==> src/rtl/fifo_skew_reader.sv <==
// -----------------------------------------------------------------------------
// fifo_skew_reader
//
// Read-side sequencer for the per-lane FIFO array feeding the systolic array.
// It drains one tile of row_len words from each of array_size lanes.
// Lane i starts one step after lane i-1, which forms the diagonal wavefront
// that the PE rows expect. All lanes advance in lock-step. If any active lane
// is empty, every lane stalls for that cycle.
//
// Build option:
//   SKEW_READER_ZERO_PAD_EN
//     Defined   : dataOut lane i is driven to zero whenever valid[i] is low.
//     Undefined : dataOut lane i holds its last captured word.
//
// Ports:
//   r_clk    in  1                     clock, rising edge
//   clear    in  1                     synchronous active-high reset
//   start    in  1                     begin one tile (sampled in IDLE only)
//   empty    in  array_size            per-lane FIFO empty flags
//   dataIn   in  array_size*data_size  per-lane FIFO read data
//   r_en     out array_size            per-lane FIFO read enable (combinational)
//   dataOut  out array_size*data_size  registered skewed data to PE rows
//   valid    out array_size            registered per-lane data valid
//   busy     out 1                     high from first RUN cycle through DRAIN
//   done     out 1                     one-cycle pulse in DRAIN
// -----------------------------------------------------------------------------
module fifo_skew_reader #(
    parameter int data_size  = 8,
    parameter int array_size = 9,
    parameter int row_len    = 9,
    parameter int cnt_width  = 5
) (
    input  logic                             r_clk,
    input  logic                             clear,
    input  logic                             start,
    input  logic [array_size-1:0]            empty,
    input  logic [array_size*data_size-1:0]  dataIn,
    output logic [array_size-1:0]            r_en,
    output logic [array_size*data_size-1:0]  dataOut,
    output logic [array_size-1:0]            valid,
    output logic                             busy,
    output logic                             done
);

    // Number of wavefront steps in one tile.
    localparam int                   S         = row_len + array_size - 1;
    localparam logic [cnt_width-1:0] LAST_STEP = cnt_width'(S - 1);

    typedef enum logic [1:0] {
        IDLE  = 2'd0,
        RUN   = 2'd1,
        DRAIN = 2'd2
    } state_t;

    state_t                          r_state;
    state_t                          w_state_nxt;
    logic [cnt_width-1:0]            r_step;
    logic [cnt_width-1:0]            w_step_nxt;
    logic [array_size-1:0]           w_active;
    logic                            w_stall;
    logic [array_size-1:0]           r_valid;
    logic [array_size*data_size-1:0] r_data;

    // A lane is inside its read window while 0 <= step - lane < row_len.
    // The comparison is done in int so step - lane cannot wrap.
    function automatic logic lane_active(input logic [cnt_width-1:0] step,
                                         input int lane);
        int s;
        s = int'(step);
        return (s >= lane) && ((s - lane) < row_len);
    endfunction

    always_comb begin
        w_active = '0;
        for (int i = 0; i < array_size; i++) begin
            w_active[i] = lane_active(r_step, i);
        end
    end

    // Empty flags only matter on lanes inside their window.
    // A lane that has not started, or has finished, never stalls the array.
    assign w_stall = (r_state == RUN) && (|(w_active & empty));
    assign r_en    = ((r_state == RUN) && !w_stall) ? w_active : '0;

    assign busy    = (r_state != IDLE);
    assign done    = (r_state == DRAIN);
    assign valid   = r_valid;
    assign dataOut = r_data;

    // Next-state logic and step counter
    always_comb begin
        w_state_nxt = r_state;
        w_step_nxt  = r_step;
        case (r_state)
            IDLE: begin
                if (start) begin
                    w_state_nxt = RUN;
                    w_step_nxt  = '0;
                end
            end
            RUN: begin
                // The step only moves on issuing cycles.
                // A stall on the last step therefore postpones DRAIN.
                if (!w_stall) begin
                    if (r_step == LAST_STEP) begin
                        w_state_nxt = DRAIN;
                        w_step_nxt  = '0;
                    end else begin
                        w_step_nxt = r_step + cnt_width'(1);
                    end
                end
            end
            DRAIN: begin
                w_state_nxt = IDLE;
            end
            default: begin
                w_state_nxt = IDLE;
                w_step_nxt  = '0;
            end
        endcase
    end

    // Control registers
    always_ff @(posedge r_clk) begin
        if (clear) begin
            r_state <= IDLE;
            r_step  <= '0;
        end else begin
            r_state <= w_state_nxt;
            r_step  <= w_step_nxt;
        end
    end

    // Output registers.
    // A word read in this cycle is captured at the closing edge. It is
    // presented together with its valid bit in the following cycle.
    always_ff @(posedge r_clk) begin
        if (clear) begin
            r_valid <= '0;
            r_data  <= '0;
        end else begin
            r_valid <= r_en;
            for (int i = 0; i < array_size; i++) begin
                if (r_en[i]) begin
                    r_data[i*data_size +: data_size] <= dataIn[i*data_size +: data_size];
                end else begin
`ifdef SKEW_READER_ZERO_PAD_EN
                    r_data[i*data_size +: data_size] <= '0;
`else
                    r_data[i*data_size +: data_size] <= r_data[i*data_size +: data_size];
`endif
                end
            end
        end
    end

endmodule
==> config.mk <==
export PLATFORM = asap7
export DESIGN_NAME = fifo_skew_reader
export DESIGN_NICKNAME = d
export VERILOG_FILES = /design/src/rtl/fifo_skew_reader.sv
export SDC_FILE = /design/constraint.sdc
export NUM_CORES = 1
export LEC_CHECK = 0
export BUFFER_PORTS_ARGS = -buffer_cell BUFx2_ASAP7_75t_R
export CAP_MARGIN = 5
export CORE_UTILIZATION = 51
export CORNER = BC
export CTS_CLUSTER_SIZE = 20
export DETAILED_ROUTE_END_ITERATION = 7
export GPL_TIMING_DRIVEN = 0
export PLACE_DENSITY = 0.92
export SLEW_MARGIN = 40
export SYNTH_ARGS = -nofsm -noshare
export SYNTH_HDL_FRONTEND = slang
export SYNTH_SLANG_ARGS = --single-unit
==> constraint.sdc <==
# times in ps, capacitances in fF
create_clock -name r_clk -period 290 [get_ports r_clk]
set_input_delay 14.5 -clock r_clk [delete_from_list [all_inputs] [get_ports r_clk]]
set_output_delay 14.5 -clock r_clk [all_outputs]
set_load 3 [all_outputs]
# Word level (Yosys, flattened, before mapping)
# Index checks and enable logic that the tools add are counted.
dict set report word_totals {
  regBits 88
  input_bits 84
  output_inout_bits 92
  elab_cells 71
}
dict set report classes {
  addsub 9
  order_cmp 17
  n_eq_ne 6
  n_mux 9
  n_bitwise 2
  n_reduce_logical 16
}
# cell n
set op_table {}
lappend op_table {{$lt A6 B5 Y1 const B} 8}
lappend op_table {{$sub A5 B3 Y6 const B} 4}
lappend op_table {{$ge A5 B3 Y1 const B} 4}
lappend op_table {{$mux W5} 3}
lappend op_table {{$pmux W5 S3} 1}
lappend op_table {{$sub A5 B2 Y6 const B} 2}
lappend op_table {{$ge A5 B2 Y1 const B} 2}
lappend op_table {{$logic_and A1 B1 Y1} 10}
lappend op_table {{$and A9 B9 Y9} 1}
lappend op_table {{$mux W9} 1}
lappend op_table {{$reduce_or A9 Y1} 1}
lappend op_table {{$mux W2} 3}
lappend op_table {{$reduce_and A3 Y1} 2}
lappend op_table {{$sub A5 B1 Y6 const B} 1}
lappend op_table {{$sub A5 B4 Y6 const B} 1}
lappend op_table {{$add A5 B1 Y5 const B} 1}
lappend op_table {{$eq A5 B5 Y1 const B} 1}
lappend op_table {{$ge A5 B1 Y1 const B} 1}
lappend op_table {{$ge A5 B4 Y1 const B} 1}
lappend op_table {{$lt A5 B4 Y1 const B} 1}
lappend op_table {{$ne A2 B2 Y1 const B} 2}
lappend op_table {{$pmux W2 S2} 1}
lappend op_table {{$eq A2 B1 Y1 const B} 1}
lappend op_table {{$eq A2 B2 Y1 const B} 1}
lappend op_table {{5 further kinds} 5}

# Longest topological paths before layout
# Gate-level depths: netlist of the first run.
dict set report logic_depth {
  word_depth 9
  depth_mapped 10
  depth_no_buf 8
}

# Worst setup path before layout of the first run
# Ideal clock, no wire load.
dict set report synth_path {
  path_kind {register to register}
  from {register r_step[0]}
  to {register r_data[48] (netlist: dataOut[48])}
  setup_time_ps 15.2
  arrival_ps 236.9
  required_time_ps 274.8
  slack_ps 37.9
  stages_incl_launch_ff 10
  period_less_slack_ps 252.1
  path_cell_list {DFFHQNx1 BUFx2 OR4x1 NAND3x1 AND4x2 AND3x4 NAND2x2 INVx4 OR2x2 OA211x2}
}
dict set report synth_via {
  elab_chain_len 9
  elab_cells_between_ends 39
  classes_between {add/sub: 8; order compare: 17; mux: 1; bitwise: 1; reduce/logical: 12}
}
# element line
set synth_lines {}
lappend synth_lines {{start, declared} 57} ;# logic [cnt_width-1:0] r_step;
lappend synth_lines {{start signal, assigned} 130} ;# r_step <= w_step_nxt;
lappend synth_lines {{$sub A5 B1 Y6 (tied with other cells)} 70} ;# return (s >= lane) && ((s - lane) < row_len);
lappend synth_lines {{$lt A6 B5 Y1} 70}
lappend synth_lines {{$logic_and A1 B1 Y1} 70}
lappend synth_lines {{$and A9 B9 Y9} 82} ;# assign w_stall = (r_state == RUN) && (|(w_active & empty));
lappend synth_lines {{$reduce_or A9 Y1} 82}
lappend synth_lines {{$logic_and A1 B1 Y1} 82}
lappend synth_lines {{$logic_not A1 Y1} --}
lappend synth_lines {{$logic_and A1 B1 Y1} 83} ;# assign r_en = ((r_state == RUN) && !w_stall) ? w_active : '0;
lappend synth_lines {{$mux W9 (*)} 83}
lappend synth_lines {{named net r_en[6]} 38} ;# output logic [array_size-1:0] r_en,
lappend synth_lines {{end signal, assigned by index} 145} ;# r_data[i*data_size +: data_size] <= dataIn[i*data_size +: data_size];
lappend synth_lines {{end signal, assigned by index} 150} ;# r_data[i*data_size +: data_size] <= r_data[i*data_size +: data_size];
lappend synth_lines {{end, declared} 62} ;# logic [array_size*data_size-1:0] r_data;
# The timed path passes the listed nets; every way through them passes the cells marked *.
# A chain may end at the register's enable or synchronous reset.

# Final worst setup path of the first run
dict set report layout_path {
  from {register r_step[3]}
  to {output r_en[4]}
}
dict set report layout_via {
  elab_chain_len 9
  elab_cells_between_ends 39
  classes_between {add/sub: 8; order compare: 17; mux: 1; bitwise: 1; reduce/logical: 12}
}
# element line
set layout_lines {}
lappend layout_lines {{$sub A5 B1 Y6 (tied with other cells)} 70}
lappend layout_lines {{$lt A6 B5 Y1} 70}
lappend layout_lines {{$logic_and A1 B1 Y1} 70}
lappend layout_lines {{$and A9 B9 Y9} 82}
lappend layout_lines {{$reduce_or A9 Y1} 82}
lappend layout_lines {{$logic_and A1 B1 Y1} 82}
lappend layout_lines {{$logic_not A1 Y1} --}
lappend layout_lines {{$logic_and A1 B1 Y1} 83}
lappend layout_lines {{$mux W9 (*)} 83}
lappend layout_lines {{end, declared} 38}
# Mark *: on every way between the ends. The rest lies on a longest branch, timed or not.

==> run metrics, run 1 <==
Final Hold Fails 0; most used cell along the critical path OR4x1; crit path kind register to output pin; total wire length 1800 um; crit-path cells BUFx3 -> OR4x1 -> AND3x1 -> OR4x1 -> OR5x1 -> BUFx12 -> INVx4 -> BUFx6f; post-synth top area cell DFFHQNx1; synth unique cells 43; Crit path required time 276 ps; design area 88.7 um2; CP arrival 287 ps; clk buf depth 2; #FFs+latches synth 88; TritonCTS clock tree done; TritonCTS Buffers 9; htree depth 3; Reg area 25.7 um2; Setup crit start kind register; netlist area before placement 61.1 um2; Slew HR 85.8%; Vias 5837; Rows 40; total congestion overflow 0; Area Overhead vs Synth 45.1%; share of cells above drive strength 1 63.4%; die area 168 um2; Total GRT Usage 11.9%; gp weighted congestion 0.560; setup_tns -19.3 ps; Clock Sinks 88; Skew-Pair Late Insertion Delay 48 ps; drc violations 0; vias in the first global route 5368; wl on M2 554 um; Tcrit/Tclk final 104%; Die H 12.9 um; failing checks setup timing; Worst Hold Class input pin to register; Synth Flop Type DFFHQNx1; Pwr per Cell Area 10500 nW/um2; Net Count, Synth 557; WL/cell 2.10 um; PortBufs 174; fin crit period 301 ps; worst slew pin tran 45.6 ps; DR WL M3 929 um; RSZ-0062 raised after global routing true; Post-Syn Instances 473; leading cell type by number of instances after synthesis INVx1; Area after DPL 76.1 um2; M4 WL 202 um; FMAX 3320 MHz; critical path fanouts, max 6; top cells by count, synth INVx1 (97), DFFHQNx1 (88), OA211x2 (74); total core area 118 um2; largest net degree at the start of global routing 19; fill count 414; DP HPWL 1160 um; diode count 0; area of the multi-input gates 27.3 um2; status finished, violations left; area share of the largest cell type after synthesis 42.0%; Slew Viols, Final 0; Pre-antenna DRT Iters 4; Die X-Extent 12.9 um; # setup viols final 4; Starting Density 51.9%; syn avg cell area 0.129 um2; asr flop ratio synth 0%; max-cap violations 0; clk slew on worst S/H paths 20 ps; Via density 6.80; I/O pin total 176; VDD IR max 0.00836 V; root buffer cell BUFx4; Area contributors post-synth DFFHQNx1 (42%), OA211x2 (14%), INVx1 (6.9%), OR2x2 (5.9%), OR5x1 (3.8%); Routed Antenna Nets 0; Slowest-stage cell, CP DFFHQNx1; nets 860; Leak Pwr 67.7 nW; Clock Skews 3.33 ps; first-pass GRT wire length 2570 um; DRT iter0 DRCs 129; final setup margin -11.0 ps; CP endpoint kind output pin; synth warn 1; CP peak stage delay 50 ps; sequential element share of the synthesized area 42.0%
## state kept, by name, indices dropped and copies added (netlist names)
| register | flops |
|---|---|
| r_state | 2 |
| valid | 9 |
| dataOut | 72 |
| r_step | 5 |
## report_power, final
part	switching [mW]	internal, mW
sequential	0.00194	0.461
clock	0.153	0.201
combinational	0.0538	0.0639
## timing repair
action,in CTS,in global routing
setup endpoints to repair,9,9
resized for setup,26,19
endpoints found under the hold margin,36,10
pin swaps,11,17
hold buffers,58,10
gates cloned,0,2
setup buffers,22,29
## layer usage
layer	vias up	GRT usage [%]	share of wire, %
M1	2189	-	-
M2	2972	24.1	31
M3	531	25.1	52
M4	145	2.73	11
M5	0	6.06	6.4
M6	0	0	0
M7	-	0	0
## path summary, 6_finish.rpt
kind                            startpoint           to  slack, ps  cells after the start
worst max-delay path             r_step[3]      r_en[4]        -11                      8
worst min-delay path            dataIn[67]  dataOut[67]          2                      3
worst max register to register   r_step[3]  dataOut[50]          5                     12
worst min register to register  dataOut[8]   dataOut[8]         52                      2
## final cells by class
type,count,area share (%)
Buffer,28,3.91
Clock buffer,14,2.50
Inverter,103,5.52
Multi-Input combinational cell,251,30.7
Sequential cell,88,28.9
Tap cell,80,2.63
Timing Repair Buffer,295,25.7
## worst max-delay path: cells and delay by family, from the launching register on
family	cells	cell delay, ps
AND/OR/NAND/NOR	4	123
flip-flops	1	50
buffers and inverters	4	62
## through the flow
step / hold WS [ps] / utilization (%) / setup slack, ps / cells / total power, mW
finish: 1.92 / 75.3 / -11.0 / 859 / 0.936
detailed placement: 37.1 / 64.6 / 20.3 / 727 / 0.567
floorplan: 25.6 / - / 37.9 / 473 / 0.530
global route: -0.169 / 75.3 / -16.7 / 859 / 0.952
CTS: 0.284 / 72.3 / -3.11 / 820 / 0.923
global placement: 36.9 / 64.6 / 20.4 / 727 / 0.566
## cell families (layout without fill, tap and decap cells)
family	after synthesis	after routing	synth area share (%)
buf+inv	134	440	13.6
flops	88	88	42.0
compound gates	106	106	20.7
simple gates	144	144	23.4
xor+xnor	1	1	0.262
## cells in the final DEF, fill, tap and decap left out, types with 3 or more instances in the layout
cell type and n:
NAND2x1 25, OR5x1 20, BUFx3 55, AO21x1 10
BUFx2 247, AND3x1 10, NOR2x1 14, INVx1 96
AND4x2 3, INVx6 4, DFFHQNx1 88, OA21x2 5
AND2x2 10, BUFx4 9, OA211x2 74, NAND3x1 3
OAI21x1 5, BUFx6f 16, OR2x2 41
(Power assumes the default switching activity.)
==> inputs of run 2 (changes only) <==
PLACE_DENSITY = default   (was 0.92)
PLACE_DENSITY_LB_ADDON = 0.2   (was default)
==> run metrics, run 2 (synthesis gave the netlist of run 1 again) <==
WL/cell 1.89 um (was 2.10 um); worst slew pin tran 46.5 ps (was 45.6 ps); VDD IR max 0.00670 V (was 0.00836 V); setup_tns -2.66 ps (was -19.3 ps); crit-path cells BUFx6f -> BUFx12f -> OR4x1 -> AND3x1 -> OR4x1 -> OR5x1 -> BUFx6f -> BUFx12f -> INVx4 -> BUFx6f (was BUFx3 -> OR4x1 -> AND3x1 -> OR4x1 -> OR5x1 -> BUFx12 -> INVx4 -> BUFx6f); Final Hold Fails 0 (unchanged); Worst Hold Class input pin to register (unchanged); clk buf depth 2 (unchanged); commonest non-fill, non-tap cells in the layout BUFx2 (253), INVx1 (96), DFFHQNx1 (87) (was BUFx2 (247), INVx1 (96), DFFHQNx1 (88)); DP HPWL 1120 um (was 1160 um); RSZ-0062 raised after global routing true (unchanged); Leak Pwr 66.0 nW (was 67.7 nW); die area 168 um2 (unchanged); Crit path required time 276 ps (about the same); most used cell along the critical path BUFx6f (was OR4x1); Pre-antenna DRT Iters 4 (unchanged); total core area 118 um2 (unchanged); Comb pwr share 11.9% (was 12.6%); Via density 6.52 (was 6.80); largest net degree at the start of global routing 19 (unchanged); Clock Skews 2.43 ps (was 3.33 ps); total congestion overflow 0 (unchanged); Vias 5481 (was 5837); switching power total 0.205 mW (was 0.209 mW); max-cap violations 0 (unchanged); failing checks setup timing (unchanged); Skew-Pair Late Insertion Delay 47 ps (was 48 ps); TritonCTS clock tree done (unchanged); register share of total power 49.9% (was 49.5%); Slowest-stage cell, CP DFFHQNx1 (unchanged); crit path kind register to output pin (unchanged); total power 0.927 mW (was 0.936 mW); share of cells above drive strength 1 62.7% (was 63.4%); # setup viols final 1 (was 4); gp weighted congestion 0.544 (was 0.560); htree depth 3 (unchanged); commonest non-fill, non-tap cell in the layout BUFx2 (unchanged); max reg flops 72 (unchanged); Pwr per Cell Area 10600 nW/um2 (was 10500 nW/um2); Rows 40 (unchanged); Clock Sinks 88 (unchanged); critical path fanouts, max 10 (was 6); TritonCTS Buffers 9 (unchanged); FMAX 3420 MHz (was 3320 MHz); Routed Antenna Nets 0 (unchanged); PortBufs 174 (unchanged); drc violations 0 (unchanged); vias in the first global route 5031 (was 5368); clk slew on worst S/H paths 20 ps (about the same); CP arrival 278 ps (was 287 ps); diode count 0 (unchanged); CP peak stage delay 39 ps (was 50 ps); Slew HR 85.5% (was 85.8%); Total GRT Usage 11.0% (was 11.9%); Die X-Extent 12.9 um (unchanged); first-pass GRT wire length 2390 um (was 2570 um); CP endpoint kind output pin (unchanged); final setup margin -2.66 ps (was -11.0 ps); total wire length 1590 um (was 1800 um); nets 842 (was 860); Area Overhead vs Synth 42.5% (was 45.1%); Sw Share 22.1% (was 22.3%); root buffer cell BUFx4 (unchanged); Slew Viols, Final 0 (unchanged); Tcrit/Tclk final 101% (was 104%); clock power share 38.2% (was 37.9%); DRT iter0 DRCs 116 (was 129); I/O pin total 176 (unchanged); Starting Density 51.9% (unchanged); fin crit period 293 ps (was 301 ps); internal power 0.722 mW (was 0.726 mW); Die H 12.9 um (unchanged); status finished, violations left (unchanged); Setup crit start kind register (unchanged)
## run 2: worst paths after layout
check,startpoint,end,slack [ps],cells after the start
min,dataIn[61],dataOut[61],2,3
max,r_step[2],r_en[4],-3,10
max reg2reg,r_step[2],dataOut[67],23,10
min reg2reg,dataOut[28],dataOut[28],51,2
## run 2: critical path: cells and delay by family, from the launching register on
kind / cells / cell delay [ps]
flip-flops: 1 / 39
buffers and inverters: 6 / 77
AND/OR/NAND/NOR: 4 / 112
## run 2: cell type report
class                   instances  area (um2)
plain buffers                  30        3.76
flip-flops and latches         88        25.7
repair buffers                275        21.0
clock buffers                  14        2.22
inverters                     103        4.90
multi-input cells             251        27.2
fillers                       569        30.7
well taps                      80        2.33
## run 2: stage by stage
stage          util (%)  setup WS (ps)  instances  cell area [um2]  hold slack, ps
3_5_place_dp       64.6           20.7        727             76.1            37.1
6_report           73.9          -2.66        841             87.1            1.83
5_1_grt            73.9          -11.0        841             87.1          0.0765
2_1_floorplan         -           37.9        473             61.1            25.6
4_1_cts            72.3          -2.96        820             85.1            1.10
3_3_place_gp       64.6           20.9        727             76.1            36.9
## run 2: power groups by stage
stage / Sequential [mW] / Combinational (mW) / Clock [mW]
final: 0.463 / 0.111 / 0.354
after global routing: 0.463 / 0.115 / 0.368
after CTS: 0.463 / 0.105 / 0.356
after detailed placement: 0.481 / 0.0856 / 0
after global placement: 0.481 / 0.0850 / 0
after floorplan: 0.481 / 0.0494 / 0
## run 2: what timing repair did
item / CTS / global route
cloned: 0 / 0
pin swaps: 14 / 6
resized for setup: 23 / 16
hold buffers: 59 / 15
hold endpoints to repair: 40 / 15
setup buffers: 21 / 6
endpoints found under the setup margin: 9 / 9
## run 2: per-layer routing
layer	up-vias	GRT usage [%]	wire [um]	part of all wire (%)
M1	2153	-	-	-
M2	2741	23.9	527	33
M3	456	21.6	753	47
M4	129	3.80	193	12
M5	2	4.82	112	7.1
M6	0	0	0	0
M7	-	0	0	0
==> inputs of run 3 (changes only) <==
SETUP_SLACK_MARGIN = 20.0   (was default)
==> run metrics, run 3 (synthesis gave the netlist of run 1 again) <==
design area 89.8 um2 (was 87.1 um2); DR WL M3 782 um (was 753 um); Slew HR 85.5% (about the same); RSZ-0062 raised after global routing true (unchanged); Slew Viols, Final 0 (unchanged); Die X-Extent 12.9 um (unchanged); most used cell along the critical path BUFx6f (unchanged); Area Overhead vs Synth 47.0% (was 42.5%); Via density 6.57 (was 6.52); Pre-antenna DRT Iters 4 (unchanged); commonest non-fill, non-tap cell in the layout BUFx2 (unchanged); drc violations 0 (unchanged); Reg area 25.7 um2 (unchanged); commonest non-fill, non-tap cells in the layout BUFx2 (252), INVx1 (95), DFFHQNx1 (87) (was BUFx2 (253), INVx1 (96), DFFHQNx1 (87)); CP bufs+invs 6 (unchanged); DRT iter0 DRCs 105 (was 116); Crit path required time 276 ps (about the same); Setup crit start r_step[2] (unchanged); Worst Hold Class input pin to register (unchanged); htree depth 3 (unchanged); PortBufs 174 (unchanged); final setup margin -1.66 ps (was -2.66 ps); Leak Pwr 69.8 nW (was 66.0 nW); CP peak stage delay 39 ps (about the same); critical path fanouts, max 7 (was 10); Starting Density 51.9% (unchanged); crit path kind register to output pin (unchanged); post-route core utilization 76.3% (was 73.9%); nets 866 (was 842); Rows 40 (unchanged); total wire length 1670 um (was 1590 um); FMAX 3430 MHz (was 3420 MHz); share of cells above drive strength 1 63.8% (was 62.7%); fin crit period 292 ps (was 293 ps); Largest delay share family, worst path simple AND/OR/NAND/NOR gates (unchanged); CP endpoint kind output pin (unchanged); Final Hold Fails 0 (unchanged); Skew-Pair Late Insertion Delay 47 ps (about the same); Worst Hold Launch dataIn[61] (unchanged); TritonCTS Buffers 9 (unchanged); vias in the first global route 5243 (was 5031); Tcrit/Tclk final 101% (about the same); Pwr per Cell Area 10400 nW/um2 (was 10600 nW/um2); root buffer cell BUFx4 (unchanged); max-cap violations 0 (unchanged); area of the multi-input gates 27.3 um2 (was 27.2 um2); max reg flops 72 (unchanged); VDD IR max 0.00669 V (was 0.00670 V); # setup viols final 1 (unchanged); DP HPWL 1120 um (unchanged); total congestion overflow 0 (unchanged); Vias 5681 (was 5481); R2R Path Start r_step[2] (unchanged); Slowest-stage cell, CP DFFHQNx1 (unchanged); clk slew on worst S/H paths 20 ps (about the same); WL/cell 1.93 um (was 1.89 um); Area after DPL 76.1 um2 (unchanged); Total GRT Usage 11.5% (was 11.0%); largest net degree at the start of global routing 14 (was 19); diode count 0 (unchanged); Clock Skews 2.53 ps (was 2.43 ps); wl on M2 569 um (was 527 um); total core area 118 um2 (unchanged); fill count 544 (was 569); worst slew pin tran 46.5 ps (about the same); Routed Antenna Nets 0 (unchanged); M4 WL 196 um (was 193 um); gp weighted congestion 0.544 (unchanged); failing checks setup timing (unchanged); Clock Sinks 88 (unchanged); die area 168 um2 (unchanged); Die H 12.9 um (unchanged); I/O pin total 176 (unchanged); status finished, violations left (unchanged); crit-path cells BUFx6f -> BUFx12f -> OR4x1 -> AND3x1 -> OR4x1 -> OR5x1 -> BUFx6f -> BUFx12f -> INVx4 -> BUFx6f (unchanged); clk buf depth 2 (unchanged); Setup crit start kind register (unchanged); TritonCTS clock tree done (unchanged); first-pass GRT wire length 2490 um (was 2390 um); CP arrival 277 ps (was 278 ps)
## run 3: changes by cell type in the layout (fill, tap and decap cells not counted), sizes merged
| cell | change |
|---|---|
| BUF | +24 |
## run 3: worst register-to-register path: stages (launching register included)
cell and delay, ps:
DFFHQNx1 39, BUFx6f 17, BUFx12f 14, OR4x1 33
NAND3x1 17, AND4x2 32, BUFx3 16, AND3x4 24
NAND2x2 12, INVx4 8, BUFx6f 13, BUFx6f 13
OR2x2 15, OA211x2 19
## run 3: final cells by class
cell class / instances / area share (%)
clock buffers: 14 / 2.47
inverters: 103 / 5.47
plain buffers: 31 / 4.48
multi-input cells: 251 / 30.4
well taps: 80 / 2.60
repair buffers: 298 / 26.1
flip-flops and latches: 88 / 28.6
## run 3: path summary, 6_finish.rpt
| path | endpoint | slack (ps) | cells after the start |
|---|---|---|---|
| max | r_en[4] | -2 | 10 |
| max reg2reg | dataOut[48] | 11 | 13 |
| min | dataOut[61] | 2 | 3 |
| min reg2reg | dataOut[28] | 51 | 2 |
## run 3: power breakdown
part           total [mW]  switching, mW  internal (mW)
Clock               0.355          0.154          0.201
Sequential          0.463        0.00190          0.461
Combinational       0.118         0.0528         0.0648
## run 3: metal layers
layer  GRT usage [%]  part of all wire, %  up-vias
M4              4.00                   12      131
M3              22.2                   47      458
M5              5.49                  7.4        0
M2              24.8                   34     2891
M6                 0                    0        0
M1                 -                    -     2201
M7                 0                    0        -
## run 3: what timing repair did
action,4_1_cts,5_1_grt
hold buffers,59,15
cloned,0,0
gates resized for setup,45,14
endpoints found under the hold margin,40,15
pin swaps,20,7
setup endpoints to repair,9,34
setup buffers,38,12
## run 3: through the flow
step           power, mW  cells  worst slack [ps]  TNS (ps)  hold WS, ps
4_1_cts            0.926    838             0.124         0         1.10
3_5_place_dp       0.567    727              20.7         0         37.1
6_report           0.936    865             -1.66     -1.66         1.78
5_1_grt            0.953    865             -6.73     -13.9        0.103
3_3_place_gp       0.566    727              20.9         0         36.9
2_1_floorplan      0.530    473              37.9         0         25.6
